--- config.mk ---
export PLATFORM = ihp-sg13g2
export DESIGN_NAME = fetch_stage_flat
export DESIGN_NICKNAME = d
export VERILOG_FILES = /design/src/rtl/arm_pkg.sv /design/src/rtl/fetch_stage_if.sv /design/src/rtl/if_id_reg.sv /design/src/rtl/fetch_stage.sv /design/src/flat_wrapper.sv
export SDC_FILE = /design/constraint.sdc
export NUM_CORES = 1
export LEC_CHECK = 0
export ABC_CLOCK_PERIOD_IN_PS = 6700
export BUFFER_PORTS_ARGS = -buffer_cell sg13g2_buf_4
export CAP_MARGIN = 5
export CORE_ASPECT_RATIO = 1.4
export CORE_UTILIZATION = 45
export DETAILED_ROUTE_END_ITERATION = 6
export GPL_ROUTABILITY_DRIVEN = 0
export PLACE_DENSITY = 0.69
export SLEW_MARGIN = 20
export SYNTH_ARGS = -nofsm -noshare
export SYNTH_HDL_FRONTEND = slang
export SYNTH_SLANG_ARGS = --single-unit
--- constraint.sdc ---
create_clock -name clk -period 6.7 [get_ports clk]
set_input_delay 1.005 -clock clk [delete_from_list [all_inputs] [get_ports clk]]
set_output_delay 1.005 -clock clk [all_outputs]
set_load 0.1 [all_outputs]
--- src/rtl/arm_pkg.sv ---
// Shared types and widths for the ARM pipeline stages.
package arm_pkg;
   localparam int INSTR_W = 32;
   localparam int PC_W    = 32;

   typedef enum logic [1:0] {
      FETCH = 2'd0,
      STALL = 2'd1,
      DRAIN = 2'd2
   } fetch_state_t;

   function automatic logic [PC_W-1:0] pc_plus4(input logic [PC_W-1:0] pc);
      return pc + 32'd4;
   endfunction
endpackage

--- src/rtl/fetch_stage_if.sv ---
// Instruction-memory req/ack bus between the fetch stage and memory.
interface fetch_stage_if;
   import arm_pkg::*;

   logic               imem_req;
   logic [PC_W-1:0]    imem_addr;
   logic               imem_ack;
   logic [INSTR_W-1:0] imem_rdata;

   modport master (output imem_req, imem_addr, input imem_ack, imem_rdata);
   modport slave  (input imem_req, imem_addr, output imem_ack, imem_rdata);
endinterface

--- src/rtl/if_id_reg.sv ---
// Generic pipeline stage register: flush beats freeze, freeze beats load.
module if_id_reg
   import arm_pkg::*;
#(
   parameter int PC_WIDTH   = PC_W,
   parameter int DATA_WIDTH = INSTR_W
) (
   input  logic                  clk,
   input  logic                  rst,
   input  logic                  freeze,
   input  logic                  flush,
   input  logic                  load,
   input  logic [PC_WIDTH-1:0]   pc_in,
   input  logic [DATA_WIDTH-1:0] instr_in,
   output logic [PC_WIDTH-1:0]   pc_ID,
   output logic [DATA_WIDTH-1:0] instr_ID,
   output logic                  valid_ID
);
   always_ff @(posedge clk or posedge rst) begin
      if (rst) begin
         pc_ID    <= '0;
         instr_ID <= '0;
         valid_ID <= 1'b0;
      end else if (flush) begin
         valid_ID <= 1'b0;
      end else if (!freeze && load) begin
         pc_ID    <= pc_in;
         instr_ID <= instr_in;
         valid_ID <= 1'b1;
      end
   end
endmodule

--- src/rtl/fetch_stage.sv ---
// Instruction fetch with PC, one-entry skid buffer and FETCH/STALL/DRAIN FSM
// feeding the IF/ID register.
module fetch_stage
   import arm_pkg::*;
#(
   parameter logic [PC_W-1:0] RESET_PC = 32'h0000_0000
) (
   input  logic               clk,
   input  logic               rst,
   input  logic               freeze,
   input  logic               branch_taken,
   input  logic [PC_W-1:0]    branch_addr,
   fetch_stage_if.master      imem,
   output logic [PC_W-1:0]    pc_ID,
   output logic [INSTR_W-1:0] instr_ID,
   output logic               valid_ID
);
   fetch_state_t       r_state;
   fetch_state_t       w_state_next;
   logic [PC_W-1:0]    r_pc;
   logic [PC_W-1:0]    w_pc_next;
   logic [PC_W-1:0]    w_pc_plus4;
   logic [INSTR_W-1:0] r_skid;
   logic [INSTR_W-1:0] w_skid_next;
   logic               r_skid_valid;
   logic               w_skid_valid_next;
   logic               w_flush;
   logic               w_load;
   logic [INSTR_W-1:0] w_instr_in;

   assign w_pc_plus4     = pc_plus4(r_pc);
   assign imem.imem_req  = !rst && (r_state != STALL);
   assign imem.imem_addr = r_pc;

   always_ff @(posedge clk or posedge rst) begin
      if (rst) begin
         r_state      <= FETCH;
         r_pc         <= RESET_PC;
         r_skid       <= '0;
         r_skid_valid <= 1'b0;
      end else begin
         r_state      <= w_state_next;
         r_pc         <= w_pc_next;
         r_skid       <= w_skid_next;
         r_skid_valid <= w_skid_valid_next;
      end
   end

   always_comb begin
      w_state_next      = r_state;
      w_pc_next         = r_pc;
      w_skid_next       = r_skid;
      w_skid_valid_next = r_skid_valid;
      w_flush           = 1'b0;
      w_load            = 1'b0;
      w_instr_in        = imem.imem_rdata;
      if (branch_taken) begin
         w_pc_next         = branch_addr;
         w_flush           = 1'b1;
         w_skid_valid_next = 1'b0;
         case (r_state)
            FETCH:   w_state_next = imem.imem_ack ? FETCH : DRAIN;
            STALL:   w_state_next = FETCH;
            DRAIN:   w_state_next = DRAIN;
            default: w_state_next = FETCH;
         endcase
      end else begin
         case (r_state)
            FETCH: begin
               if (imem.imem_ack) begin
                  if (freeze) begin
                     w_skid_next       = imem.imem_rdata;
                     w_skid_valid_next = 1'b1;
                     w_state_next      = STALL;
                  end else begin
                     w_load    = 1'b1;
                     w_pc_next = w_pc_plus4;
                  end
               end else if (!freeze) begin
                  w_flush = 1'b1;
               end
            end
            STALL: begin
               // Releasing freeze hands the captured word to ID without a refetch.
               if (!freeze) begin
                  w_state_next      = FETCH;
                  w_skid_valid_next = 1'b0;
                  if (r_skid_valid) begin
                     w_load     = 1'b1;
                     w_instr_in = r_skid;
                     w_pc_next  = w_pc_plus4;
                  end
               end
            end
            DRAIN: begin
               if (imem.imem_ack)
                  w_state_next = FETCH;
            end
            default: w_state_next = FETCH;
         endcase
      end
   end

   if_id_reg #(
      .PC_WIDTH   (PC_W),
      .DATA_WIDTH (INSTR_W)
   ) u_if_id_reg (
      .clk      (clk),
      .rst      (rst),
      .freeze   (freeze),
      .flush    (w_flush),
      .load     (w_load),
      .pc_in    (w_pc_plus4),
      .instr_in (w_instr_in),
      .pc_ID    (pc_ID),
      .instr_ID (instr_ID),
      .valid_ID (valid_ID)
   );
endmodule

--- src/flat_wrapper.sv ---
// flat-port wrapper written by rule: the top's interface ports become plain ports
module fetch_stage_flat import arm_pkg::*;
#(
   parameter logic [PC_W-1:0] RESET_PC = 32'h0000_0000
)
  (clk, rst, freeze, branch_taken, branch_addr, pc_ID, instr_ID, valid_ID, imem_imem_req, imem_imem_addr, imem_imem_ack, imem_imem_rdata);
  fetch_stage_if imem_i ();
  input  logic clk;
  input  logic rst;
  input  logic freeze;
  input  logic branch_taken;
  input  logic [PC_W-1:0] branch_addr;
  output logic [PC_W-1:0] pc_ID;
  output logic [INSTR_W-1:0] instr_ID;
  output logic valid_ID;
  output wire logic [$bits(imem_i.imem_req)-1:0] imem_imem_req;
  output wire logic [$bits(imem_i.imem_addr)-1:0] imem_imem_addr;
  input wire logic [$bits(imem_i.imem_ack)-1:0] imem_imem_ack;
  input wire logic [$bits(imem_i.imem_rdata)-1:0] imem_imem_rdata;
  assign imem_imem_req = imem_i.imem_req;
  assign imem_imem_addr = imem_i.imem_addr;
  assign imem_i.imem_ack = imem_imem_ack;
  assign imem_i.imem_rdata = imem_imem_rdata;
  fetch_stage #(.RESET_PC(RESET_PC)) u_core (.clk(clk), .rst(rst), .freeze(freeze), .branch_taken(branch_taken), .branch_addr(branch_addr), .imem(imem_i), .pc_ID(pc_ID), .instr_ID(instr_ID), .valid_ID(valid_ID));
endmodule
# Word-level counts from Yosys, hierarchy flattened
# Cells that the tools add are included.
word_totals:
  reg_bits: 132
  out_inout_bits: 98
op_classes:
  n_addsub: 1
  eq_ne: 9
  n_mux: 34
  bitwise_logic: 2
  reduce_logical: 12
ops:
  columns: ["operator", "n"]
  rows:
  - ["2-to-1 mux 32 bit", 9]
  - ["one-hot mux 32 bit (2 select lines)", 1]
  - ["adder 32 x 3 -> 32 bit (second input constant)", 1]
  - ["inequality test 3 bit (second input constant)", 5]
  - ["2-to-1 mux 1 bit", 14]
  - ["2-to-1 mux 2 bit", 6]
  - ["AND reduction 4 bit", 3]
  - ["one-hot mux 2 bit (3 select lines)", 1]
  - ["AND reduction 5 bit", 1]
  - ["one-hot mux 1 bit (2 select lines)", 2]
  - ["one-hot mux 2 bit (2 select lines)", 1]
  - ["inequality test 3 x 2 -> 1 bit (second input constant)", 1]
  - ["nonzero test 3 bit", 1]
  - ["equality test 2 x 1 -> 1 bit (second input constant)", 1]
  - ["equality test 2 bit (second input constant)", 1]
  - ["logical AND 1 bit", 2]
  - ["zero test 1 bit", 2]
  - ["zero test 2 bit", 1]
  - ["inequality test 2 x 1 -> 1 bit (second input constant)", 1]
  - ["NOT 1 bit", 2]
  - ["AND reduction 2 bit", 1]
  - ["nonzero test 2 bit", 1]

# Longest topological paths before layout
# Gate-level depths: netlist (run 1).
logic_depth:
  ltp_word: 7
  depth_mapped: 8
  ltp_nobuf: 4

# By module
# A second synthesis (run 1) with hierarchy kept.
unflattened:
  hier_cells: 554
  hier_area_um2: 12058.5
by_module_without_submodules:
  columns: ["mod", "instances", "cells_each", "area_each_um2"]
  rows:
  - ["fetch_stage", 1, 413, 7371.9]
  - ["if_id_reg", 1, 141, 4686.6]

# Least setup slack after synthesis (run 1)
# Ideal clock, no wire load.
synth_path:
  kind: "input to output"
  from: "input rst"
  to: "output imem_imem_req"
  arrival_time_ps: 1618
  t_required_ps: 5695
  setup_slack_ps: 4077
  path_stages: 1
  n_path_buf: 0
  cell_sequence: "a21oi_1"
synth_between:
  elab_chain_cells: 2
synth_lines:
  columns: ["item", "line", "source"]
  rows:
  - ["start, declared", "flat_wrapper.sv:9", "input logic rst;"]
  - ["zero test 1 bit", "fetch_stage.sv:32", "assign imem.imem_req = !rst && (r_state != STALL);"]
  - ["logical AND 1 bit", "fetch_stage.sv:32", null]
  - ["end, declared", "flat_wrapper.sv:16", "output wire logic [$bits(imem_i.imem_req)-1:0] imem_imem_req;"]
# Every way passes these cells.

# Worst setup path after layout (run 1)
layout_path:
  from: "input branch_taken"
  to: "register u_core.u_if_id_reg.instr_ID[1]"
layout_between:
  elab_chain_cells: 3
  elab_cells_between_ends: 6
layout_lines:
  columns: ["item", "line", "source"]
  rows:
  - ["start, declared", "flat_wrapper.sv:11", "input logic branch_taken;"]
  - ["2-to-1 mux 1 bit", "fetch_stage.sv:57", "if (branch_taken) begin"]
  - ["logical AND 1 bit / NOT 1 bit (equally long branches)", null, null]
  - ["AND reduction 2 bit (no line)", null, null]
  - ["end signal, assigned", "if_id_reg.sv:28", "instr_ID <= instr_in;"]
  - ["end, declared", "if_id_reg.sv:16", "output logic [DATA_WIDTH-1:0] instr_ID,"]
# Parallel ways exist; a longest one is shown, timed or not.
# A chain may end at the register's enable or synchronous reset.

==> metrics.md, run 1 <==
| Metric | Value |
|---|---|
| Status | `complete, but fails checks` |
| Violations in the final reports | `max-fanout violations` |
| Number of antenna diodes | `0` |
| TritonCTS clock tree | `built` |
| Vias in the first global route | `6125` |
| Relative slew slack | `0.8098` |
| Pins over their fanout limit | `1` |
| RSZ-0062 raised after global routing | `no` |
| Post-route non-filler standard cell count | `904` |
| Clock sink count | `132` |
| Critical Path RT | `6.95 ns` |
| Netlist cell types | `30` |
| Effective utilization at floorplan | `0.4601` |
| I/O Pins | `167` |
| Sequential fraction of design power | `0.429` |
| # Max-Cap Violations | `0` |
| Quantity of gates resized following cts | `0` |
| Internal power consumption | `0.002268 W` |
| Worst Tran Pin Value | `0.4770 ns` |
| Tot Pwr | `0.003235 W` |
| Power dissipated by switching net loads | `0.0009665 W` |
| Antenna violations before repair | `0` |
| Mapped Avg Cell Area | `19.13 um^2` |
| Cell area after synthesis | `0.01289 mm^2` |
| Static Leak | `861.8 nW` |
| Die area | `0.04189 mm^2` |
| R2r setup slk | `4.88 ns` |
| Metal4 WL | `940 um` |
| Warnings from Yosys | `1` |
| # DRC | `0` |
| Final net count | `971` |
| Share of the yosys chip area belonging to registers | `0.5016` |
| Post-Route Skew | `0.02043 ns` |
| Period minus WS final | `2.370 ns` |
| Number of placed cells counting well taps | `851` |
| PwrDens | `196.2 mW/mm^2` |
| Synthesized net count | `743` |
| Number of rows created at floorplan | `52` |
| Iteration-0 DRC Markers | `378` |
| Area of the placeable core | `0.02802 mm^2` |
| Die span in x | `178.1 um` |
| Highest achievable clock rate | `421.9 MHz` |
| Die height | `235.3 um` |
| Routed via count divided by cell count | `6.510` |
| Skew-Pair Late Insertion Delay | `0.37 ns` |
| Routed wl Metal3 | `12190 um` |
| Tap cells | `0` |
| Yosys reg bits | `132` |
| Post-CTS setup repair buffer count | `0` |
| Total of endpoints with negative setup slack in the final report | `0` |
| Pin count of the biggest net entering global routing | `17` |
| Worst min-delay path class | `flip-flop to flip-flop` |
| Proportion of layout cells with a drive suffix above 1 | `0.2400` |
| Share of the cycle needed by the critical path after routing | `0.3538` |
| Final global-route overflow total | `0` |
| Clock power frac | `0.310` |
| Crit path DAT | `2.62 ns` |
| First-pass GRT wire length | `43320 um` |
| Number of buffers inserted by port buffering | `166` |
| Clock root buffer | `buf_8` |
| Kind of end point of the critical path | `flip-flop` |
| Clk slew on worst S/H paths | `0.02 ns` |
| Wire length per cell after detailed routing | `31.02 um` |
| Post-Route Utilization | `0.5885` |
| Total Neg Setup Slack | `0 ns` |
| Highest-count cells in the layout ignoring fill and taps | `buf_4, dfrbpq_1, mux2_1, buf_1, nand2_1` |
| Detail Route Antenna Nets | `0` |
| Drt pass-1 iters | `5` |
| Post-synthesis cell count | `674` |
| Overall routing resource usage | `0.09022` |
| Total via count in the routed design | `5885` |
| Worst Path Max Fanout | `8` |
| H-tree levels | `5` |
| Final max-slew violation count | `0` |
| Class of the most critical setup path | `primary input to flip-flop` |
| Routed Metal2 length | `14910 um` |
| Post-synthesis to final-layout area growth | `27.91%` |
| Most common library cell in the layout ignoring fill and taps | `buf_4` |
| Fraction of power spent switching nets | `0.2988` |
| Share of total power in combinational logic | `0.260` |
| TritonCTS buffer count | `49` |
| Routed wire length | `28040 um` |
| Detail Placement HPWL | `21770 um` |
| Number of failing hold endpoints at the final stage | `0` |
| Worst vdd ir | `3.576 mV` |
| Startpoint type of the worst setup path | `primary input` |
| Maximum clock path buffer count | `3` |
| Number of hold buffers added after CTS | `0` |
routing by layer:
layer   part of all wire  track usage
Metal2              0.53       0.2340
Metal3              0.43       0.1364
Metal4             0.034            0
Metal5                 0            0
worst max-delay path: stages:
cell and delay [ns]:
buf_4 0.07, nor3_1 0.39, and2_1 0.26, buf_1 0.22, buf_1 0.21, buf_1 0.24
mux2_1 0.21
cell usage after synthesis:
library cell,count,area [um^2]
mux2_1,102,1851
nor3_1,3,27.22
or4_1,24,348.4
dfrbpq_1,132,6467
or2_1,1,9.072
nor2_1,10,72.58
and2_1,9,81.65
a22oi_1,8,86.79
nor4_2,1,21.77
a221oi_1,4,58.06
and4_1,5,72.58
buf_8,15,353.8
xnor2_1,11,159.7
a21oi_1,4,36.29
inv_1,10,54.43
nand2b_1,4,36.29
xor2_1,10,145.2
buf_1,23,166.9
nand4_1,31,337.5
nor2_2,1,10.89
nor2b_1,21,190.5
buf_4,13,188.7
o21ai_1,63,571.5
nand2_1,67,486.3
buf_2,22,199.6
and3_1,21,266.7
buf_16,1,45.36
nor4_1,8,87.09
or3_1,2,25.40
nand3_1,48,435.5
power groups by stage:
| stage | clock network [W] | logic, W | registers (W) |
|---|---|---|---|
| floorplan | 0 | 0.000187 | 0.00181 |
| global placement | 0 | 0.000837 | 0.00139 |
| detailed placement | 0 | 0.000845 | 0.00140 |
| CTS | 0.00101 | 0.000848 | 0.00139 |
| global route | 0.00105 | 0.000875 | 0.00141 |
| finish | 0.00100 | 0.000842 | 0.00139 |
final timing paths:
path / endpoint / startpoint / depth (start not counted)
max: u_core.u_if_id_reg.instr_ID[1] / branch_taken / 7
min: u_core.u_if_id_reg.pc_ID[3] / u_core.u_if_id_reg.pc_ID[3] / 2
max reg2reg: u_core.u_if_id_reg.instr_ID[1] / u_core.r_state[1] / 6
min reg2reg: u_core.u_if_id_reg.pc_ID[3] / u_core.u_if_id_reg.pc_ID[3] / 2
max in group asynchronous: u_core.u_if_id_reg.instr_ID[13] / rst / 6
min in group asynchronous: u_core.imem.imem_addr[29] / rst / 2
per-stage QoR:
step	hold slack [ns]	cell area, um^2	worst slack (ns)
2_1_floorplan	0.2990	12890	3.231
3_3_place_gp	0.2767	14970	4.073
3_5_place_dp	0.2836	14970	3.956
4_1_cts	0.2919	16490	4.338
5_1_grt	0.3104	16490	4.252
6_report	0.2881	16490	4.330
cell type report:
cell class,count,area [um^2]
Multi-Input combinational cell,458,5418
Clock buffer,49,1504
Clock inverter,4,21.77
Inverter,10,54.43
Sequential cell,132,6467
Fill cell,1416,11530
Timing Repair Buffer,251,3026
sequential cells by signal, summed over array words and instances (netlist names):
signal	flops
u_core.r_skid	32
u_core.imem.imem_addr	32
u_core.u_if_id_reg.pc_ID	32
u_core.r_skid_valid	1
u_core.u_if_id_reg.instr_ID	32
u_core.u_if_id_reg.valid_ID	1
u_core.r_state	2
kinds of logic after synthesis:
logic type | Yosys count | synth area share
AND/OR/NAND/NOR | 256 | 0.1946
flip-flops | 132 | 0.5016
multiplexers | 102 | 0.1435
buffers and inverters | 84 | 0.07825
AO/OA/AOI/OAI | 79 | 0.05838
XOR/XNOR | 21 | 0.02364
Power figures use the tool's default switching activity.
==> run 2, diff against run 1 <==
Settings changed: ABC_CLOCK_PERIOD_IN_PS 6700 to 2400.
Clock period 6.7 ns to 2.4 ns, I/O delays scaled along.
==> run 2 against run 1 <==
Compared with the run above: the flow still finishes with violations (max-fanout violations); critical path depth fell by 2; non-clock buffer count rose by 6; clock skew fell by 0.013 ns; global-route usage rose by 0.10 points; critical path type is now flip-flop to flip-flop; power rose to 2.8 times the previous value; sequential share of layout area fell by 0.14 points.
==> metrics.md, run 2 (synthesized netlist as in run 1, its figures left out) <==
| Metric | Value |
|---|---|
| Status | `complete, but fails checks` |
| Violations in the final reports | `max-fanout violations` |
| Number of antenna diodes | `0 (unchanged)` |
| Cell depth of the worst min-delay path | `3 (+1)` |
| Effective utilization at floorplan | `0.4601 (unchanged)` |
| Worst Path Max Fanout | `8 (unchanged)` |
| Startpoint type of the worst setup path | `flip-flop` |
| # Max-Cap Violations | `0 (unchanged)` |
| Pins over their fanout limit | `1 (unchanged)` |
| Static Leak | `863.9 nW (+0.24%)` |
| Die span in x | `178.1 um (unchanged)` |
| I/O Pins | `167 (unchanged)` |
| Maximum clock path buffer count | `3 (unchanged)` |
| TritonCTS clock tree | `built` |
| Highest achievable clock rate | `569.2 MHz` |
| Worst Tran Pin Value | `0.4568 ns (-0.02025 ns)` |
| Clock sink count | `132 (unchanged)` |
| Die height | `235.3 um (unchanged)` |
| Total area of multi-input combinational cells | `0.005418 mm^2 (unchanged)` |
| Pin count of the biggest net entering global routing | `17 (unchanged)` |
| PwrDens | `546.6 mW/mm^2 (+180%)` |
| Total via count in the routed design | `5964 (+1.3%)` |
| Class of the most critical setup path | `flip-flop to flip-flop` |
| Number of failing hold endpoints at the final stage | `0 (unchanged)` |
| Tap cells | `0 (unchanged)` |
| Placement-stage cell area | `0.01503 mm^2 (+0.40%)` |
| Relative slew slack | `0.8178 (+0.008075)` |
| R2r setup slk | `0.64 ns (-4.24 ns)` |
| Post-CTS setup repair buffer count | `0 (unchanged)` |
| Quantity of gates resized following cts | `0 (unchanged)` |
| Worst min-delay path class | `primary input to flip-flop` |
| Most common library cell in the layout ignoring fill and taps | `buf_4` |
| Endpoint of the most critical register-to-register path | `u_core.u_if_id_reg.pc_ID[17]` |
| H-tree levels | `5 (unchanged)` |
| Antenna violations before repair | `0 (unchanged)` |
| RSZ-0062 raised after global routing | `no` |
| TritonCTS buffer count | `49 (unchanged)` |
| Source of the worst hold timing path | `branch_addr[2]` |
| Metal4 WL | `934 um (-0.64%)` |
| Skew-Pair Late Insertion Delay | `0.37 ns (about the same)` |
| Number of hold buffers added after CTS | `0 (unchanged)` |
| Routed wire length | `28500 um (+1.6%)` |
| Number of rows created at floorplan | `52 (unchanged)` |
| Final net count | `977 (+0.62%)` |
| Iteration-0 DRC Markers | `341 (-9.8%)` |
| Wire length per cell after detailed routing | `31.32 um (+0.96%)` |
| Detail Placement HPWL | `22020 um (+1.2%)` |
| Number of buffers inserted by port buffering | `166 (unchanged)` |
| Proportion of layout cells with a drive suffix above 1 | `0.2451 (+0.005011)` |
| Tot Pwr | `0.009047 W (+180%)` |
| Detail Route Antenna Nets | `0 (unchanged)` |
| Smallest setup slack after layout | `0.6431 ns (-3.687 ns)` |
| # DRC | `0 (unchanged)` |
| Overall routing resource usage | `0.09125 (+0.001039)` |
| Uppermost metal layer occupied by signal nets | `Metal4` |
| Die area | `0.04189 mm^2 (unchanged)` |
| Worst slack, placed | `0.5794 ns (-3.377 ns)` |
| Clk slew on worst S/H paths | `0.02 ns (about the same)` |
| Routed via count divided by cell count | `6.554 (+0.67%)` |
| Vias in the first global route | `6117 (-0.13%)` |
| Hold WS | `0.1659 ns (-0.1222 ns)` |
| Period minus WS final | `1.757 ns` |
| Kind of end point of the critical path | `flip-flop` |
| Total Neg Setup Slack | `0 ns (unchanged)` |
| Finished layout cell area | `0.01655 mm^2 (+0.36%)` |
| Post-Route Skew | `0.007255 ns (-0.01318 ns)` |
| Cells on worst reg2reg path | `5 (-1)` |
| Routed wl Metal3 | `12710 um (+4.2%)` |
| Area of the placeable core | `0.02802 mm^2 (unchanged)` |
| Share of the cycle needed by the critical path after routing | `0.7320` |
| Clock root buffer | `buf_8` |
| Reg area | `0.006467 mm^2 (unchanged)` |
| Routed Metal2 length | `14850 um (-0.38%)` |
| Total of endpoints with negative setup slack in the final report | `0 (unchanged)` |
| Final global-route overflow total | `0 (unchanged)` |
| Worst Hold End | `u_core.imem.imem_addr[2]` |
| Post-synthesis to final-layout area growth | `28.37%` |
| Highest-count cells in the layout ignoring fill and taps | `buf_4, dfrbpq_1, mux2_1, buf_1, nand2_1` |
| Drt pass-1 iters | `5 (unchanged)` |
| Critical Path RT | `2.64 ns (-4.31 ns)` |
| Worst vdd ir | `6.095 mV (+70%)` |
| Number of fill cells in the layout | `1397 (-1.3%)` |
| Final max-slew violation count | `0 (unchanged)` |
| First-pass GRT wire length | `43660 um (+0.78%)` |
| Reg2Reg Launch Point | `u_core.imem.imem_addr[3]` |
| Crit path DAT | `2.00 ns (-0.62 ns)` |
-- run 2: cell count changes in the layout (fill, tap and decap cells not counted), sizes merged --
cell | previous run | this run
buf | 300 | 306
-- run 2: layout make-up --
cell class,count,area share
Sequential cell,132,0.3907
Multi-Input combinational cell,458,0.3273
Timing Repair Buffer,257,0.1864
Clock buffer,49,0.09088
Inverter,10,0.003398
Clock inverter,4,0.001315
-- run 2: how the worst max path moves through the flow --
| stage | from | slack (ns) | end | depth (start not counted) |
|---|---|---|---|---|
| after detailed placement | branch_taken | 0.58 | u_core.u_if_id_reg.pc_ID[6] | 9 |
| after CTS | u_core.imem.imem_addr[3] | 0.68 | u_core.u_if_id_reg.pc_ID[17] | 5 |
| after global placement | branch_taken | 0.66 | u_core.u_if_id_reg.pc_ID[7] | 10 |
| after floorplan | rst | 0.68 | u_core.imem.imem_addr[0] | 1 |
| after global routing | u_core.imem.imem_addr[6] | 0.55 | u_core.u_if_id_reg.pc_ID[17] | 5 |
| final | u_core.imem.imem_addr[3] | 0.64 | u_core.u_if_id_reg.pc_ID[17] | 5 |
-- run 2: where the power goes --
| group | switching, W | internal (W) |
|---|---|---|
| sequential | 0.000239 | 0.00364 |
| clock | 0.000835 | 0.00198 |
| combinational | 0.00164 | 0.000711 |
| total | 0.00271 | 0.00633 |
-- run 2: worst max-delay path: stages, from the launching register on --
cell	delay [ns]
dfrbpq_1	0.29
and4_1	0.34
nand4_1	0.45
buf_1	0.25
or4_1	0.24
nand3_1	0.06
-- run 2: per-layer routing --
layer,track usage,up-vias
Metal5,0,-
Metal4,0.002768,0
Metal3,0.1433,149
Metal2,0.2272,2833
Metal1,-,2982
-- run 2: through the flow --
| stage | instances | utilization |
|---|---|---|
| floorplan | 674 | - |
| global placement | 857 | 0.5362 |
| detailed placement | 857 | 0.5362 |
| CTS | 910 | 0.5907 |
| global route | 910 | 0.5907 |
| finish | 910 | 0.5907 |
==> run 3, diff against run 2 <==
Settings changed: ABC_CLOCK_PERIOD_IN_PS 2400 to 1700.
Clock period 2.4 ns to 1.7 ns, I/O delays scaled along.
==> run 3 against run 2 <==
Compared with the run above: the run still ends with max-fanout violations unresolved; via count rose by 0.50%; power increased by 41%; die area is the same; clock-buffer cell count did not move; cell count is 1.4% higher; critical path depth unchanged; utilization increased by 0.52 points; clock power increased by 41%; design area rose by 0.89%; first-iteration DRC count fell by 4.4%; combinational power up 43%; critical path type unchanged; largest cell class unchanged.
==> metrics.md, run 3 (synthesized netlist as in run 1, its figures left out) <==
| Metric | Value |
|---|---|
| Area of the placeable core | `0.02802 mm^2 (unchanged)` |
| Pin count of the biggest net entering global routing | `17 (unchanged)` |
| Startpoint type of the worst setup path | `flip-flop` |
| Die area | `0.04189 mm^2 (unchanged)` |
| Cell depth of the worst min-delay path | `3 (unchanged)` |
| PwrDens | `765.2 mW/mm^2 (+40%)` |
| Endpoint of the most critical register-to-register path | `u_core.u_if_id_reg.pc_ID[31]` |
| Critical Path RT | `1.92 ns (-0.72 ns)` |
| Static Leak | `853.5 nW (-1.2%)` |
| Final max-slew violation count | `0 (unchanged)` |
| Number of hold buffers added after CTS | `0 (unchanged)` |
| First-pass GRT wire length | `44280 um (+1.4%)` |
| TritonCTS clock tree | `built` |
| Iteration-0 DRC Markers | `326 (-4.4%)` |
| Worst Tran Pin Value | `0.3347 ns (-0.1221 ns)` |
| Number of rows created at floorplan | `52 (unchanged)` |
| Number of buffers inserted by port buffering | `166 (unchanged)` |
| Number of antenna diodes | `0 (unchanged)` |
| Period minus WS final | `1.503 ns (-0.2541 ns)` |
| Post-Route Skew | `0.008776 ns (+0.001521 ns)` |
| Relative slew slack | `0.8665 (+0.04870)` |
| Number of failing hold endpoints at the final stage | `0 (unchanged)` |
| Source of the worst hold timing path | `branch_addr[7]` |
| Wire length per cell after detailed routing | `31.21 um (-0.35%)` |
| Final global-route overflow total | `0 (unchanged)` |
| Post-route non-filler standard cell count | `923 (+1.4%)` |
| Total via count in the routed design | `5994 (+0.50%)` |
| I/O Pins | `167 (unchanged)` |
| Routed via count divided by cell count | `6.494 (-0.91%)` |
| Kind of end point of the critical path | `flip-flop` |
| Proportion of layout cells with a drive suffix above 1 | `0.2524 (+0.007383)` |
| Total Neg Setup Slack | `0 ns (unchanged)` |
| Die height | `235.3 um (unchanged)` |
| H-tree levels | `5 (unchanged)` |
| Antenna violations before repair | `0 (unchanged)` |
| Total of endpoints with negative setup slack in the final report | `0 (unchanged)` |
| Detail Route Antenna Nets | `0 (unchanged)` |
| Pins over their fanout limit | `1 (unchanged)` |
| Post-CTS setup repair buffer count | `0 (unchanged)` |
| Highest-count cells in the layout ignoring fill and taps | `buf_4, dfrbpq_1, mux2_1, buf_1, nand2_1` |
| Skew-Pair Late Insertion Delay | `0.36 ns (about the same)` |
| Cells on worst reg2reg path | `5 (unchanged)` |
| Maximum clock path buffer count | `3 (unchanged)` |
| Overall routing resource usage | `0.09260 (+0.001345)` |
| Final net count | `990 (+1.3%)` |
| Clock sink count | `132 (unchanged)` |
| Post-synthesis to final-layout area growth | `29.51%` |
| Most common library cell in the layout ignoring fill and taps | `buf_4` |
| Worst vdd ir | `13.91 mV (+130%)` |
| Reg2Reg Launch Point | `u_core.imem.imem_addr[7]` |
| Share of the cycle needed by the critical path after routing | `0.8840 (+0.1520)` |
| Quantity of gates resized following cts | `0 (unchanged)` |
| Die span in x | `178.1 um (unchanged)` |
| Class of the most critical setup path | `flip-flop to flip-flop` |
| Status | `complete, but fails checks` |
| # Max-Cap Violations | `0 (unchanged)` |
| Drt pass-1 iters | `4 (-1)` |
| Tap cells | `0 (unchanged)` |
| Detail Placement HPWL | `22550 um (+2.4%)` |
| Number of placed cells counting well taps | `870 (+1.5%)` |
| Crit path DAT | `1.72 ns (-0.28 ns)` |
| Effective utilization at floorplan | `0.4601 (unchanged)` |
| Highest achievable clock rate | `665.4 MHz (+17%)` |
| Worst Hold End | `u_core.imem.imem_addr[7]` |
| # DRC | `0 (unchanged)` |
| Clock root buffer | `buf_8` |
| Violations in the final reports | `max-fanout violations` |
| Worst Path Max Fanout | `7 (-1)` |
| Routed wire length | `28810 um (+1.1%)` |
| Number of fill cells in the layout | `1396 (-0.072%)` |
| TritonCTS buffer count | `49 (unchanged)` |
| R2r setup slk | `0.20 ns (-0.45 ns)` |
| Worst min-delay path class | `primary input to flip-flop` |
| Clk slew on worst S/H paths | `0.03 ns (about the same)` |
| RSZ-0062 raised after global routing | `no` |
| Vias in the first global route | `6267 (+2.5%)` |
run 3: changes by cell type in the layout (fill, tap and decap cells not counted):
cell,delta
buf_1,+3
buf_4,+1
buf_2,+7
buf_8,+2
run 3: worst max-delay path, stage by stage (launching register included):
cell      delay, ns
dfrbpq_1       0.26
and4_1         0.30
nand4_1        0.35
buf_1          0.19
o21ai_1        0.13
nand4_1        0.13
run 3: routing by layer:
metal	share of wire	wire length, um	GRT usage	vias to the layer above
Metal1	-	-	-	3006
Metal2	0.52	15060	0.2345	2846
Metal3	0.45	12900	0.1444	142
Metal4	0.030	852	0	0
Metal5	0	0	0	-
run 3: through the flow:
step           area, um^2  hold WS (ns)  total power [W]    util  setup WS, ns
6_report            16700       0.05720          0.01278  0.5959        0.1972
5_1_grt             16700       0.04201          0.01318  0.5959        0.1441
2_1_floorplan       12890        0.2990         0.007865       -       0.08306
3_5_place_dp        15170        0.2786         0.008866  0.5414        0.2416
4_1_cts             16700       0.03958          0.01284  0.5959        0.2411
3_3_place_gp        15170        0.2754         0.008805  0.5414        0.3008
run 3: how the worst max path moves through the flow:
stage,startpoint,endpoint,slack (ns),cells past startpoint
after floorplan,rst,u_core.imem.imem_addr[0],0.08,1
after CTS,u_core.imem.imem_addr[11],u_core.u_if_id_reg.pc_ID[22],0.24,6
after global placement,u_core.imem.imem_addr[11],u_core.u_if_id_reg.pc_ID[22],0.30,6
after detailed placement,u_core.imem.imem_addr[11],u_core.u_if_id_reg.pc_ID[22],0.24,6
final,u_core.imem.imem_addr[7],u_core.u_if_id_reg.pc_ID[31],0.20,5
after global routing,u_core.imem.imem_addr[7],u_core.u_if_id_reg.pc_ID[31],0.14,5
run 3: where the power goes:
part / internal, W / switching (W) / total (W)
clock: 0.00279 / 0.00116 / 0.00395
sequential: 0.00514 / 0.000329 / 0.00547
combinational: 0.00101 / 0.00234 / 0.00335
run 3: cell type report:
class                           count  area [um^2]  area share
Clock buffer                       49         1504     0.09008
Clock inverter                      4        21.77    0.001304
Timing Repair Buffer              270         3231      0.1935
Multi-Input combinational cell    458         5418      0.3245
Inverter                           10        56.25    0.003368
Sequential cell                   132         6467      0.3873
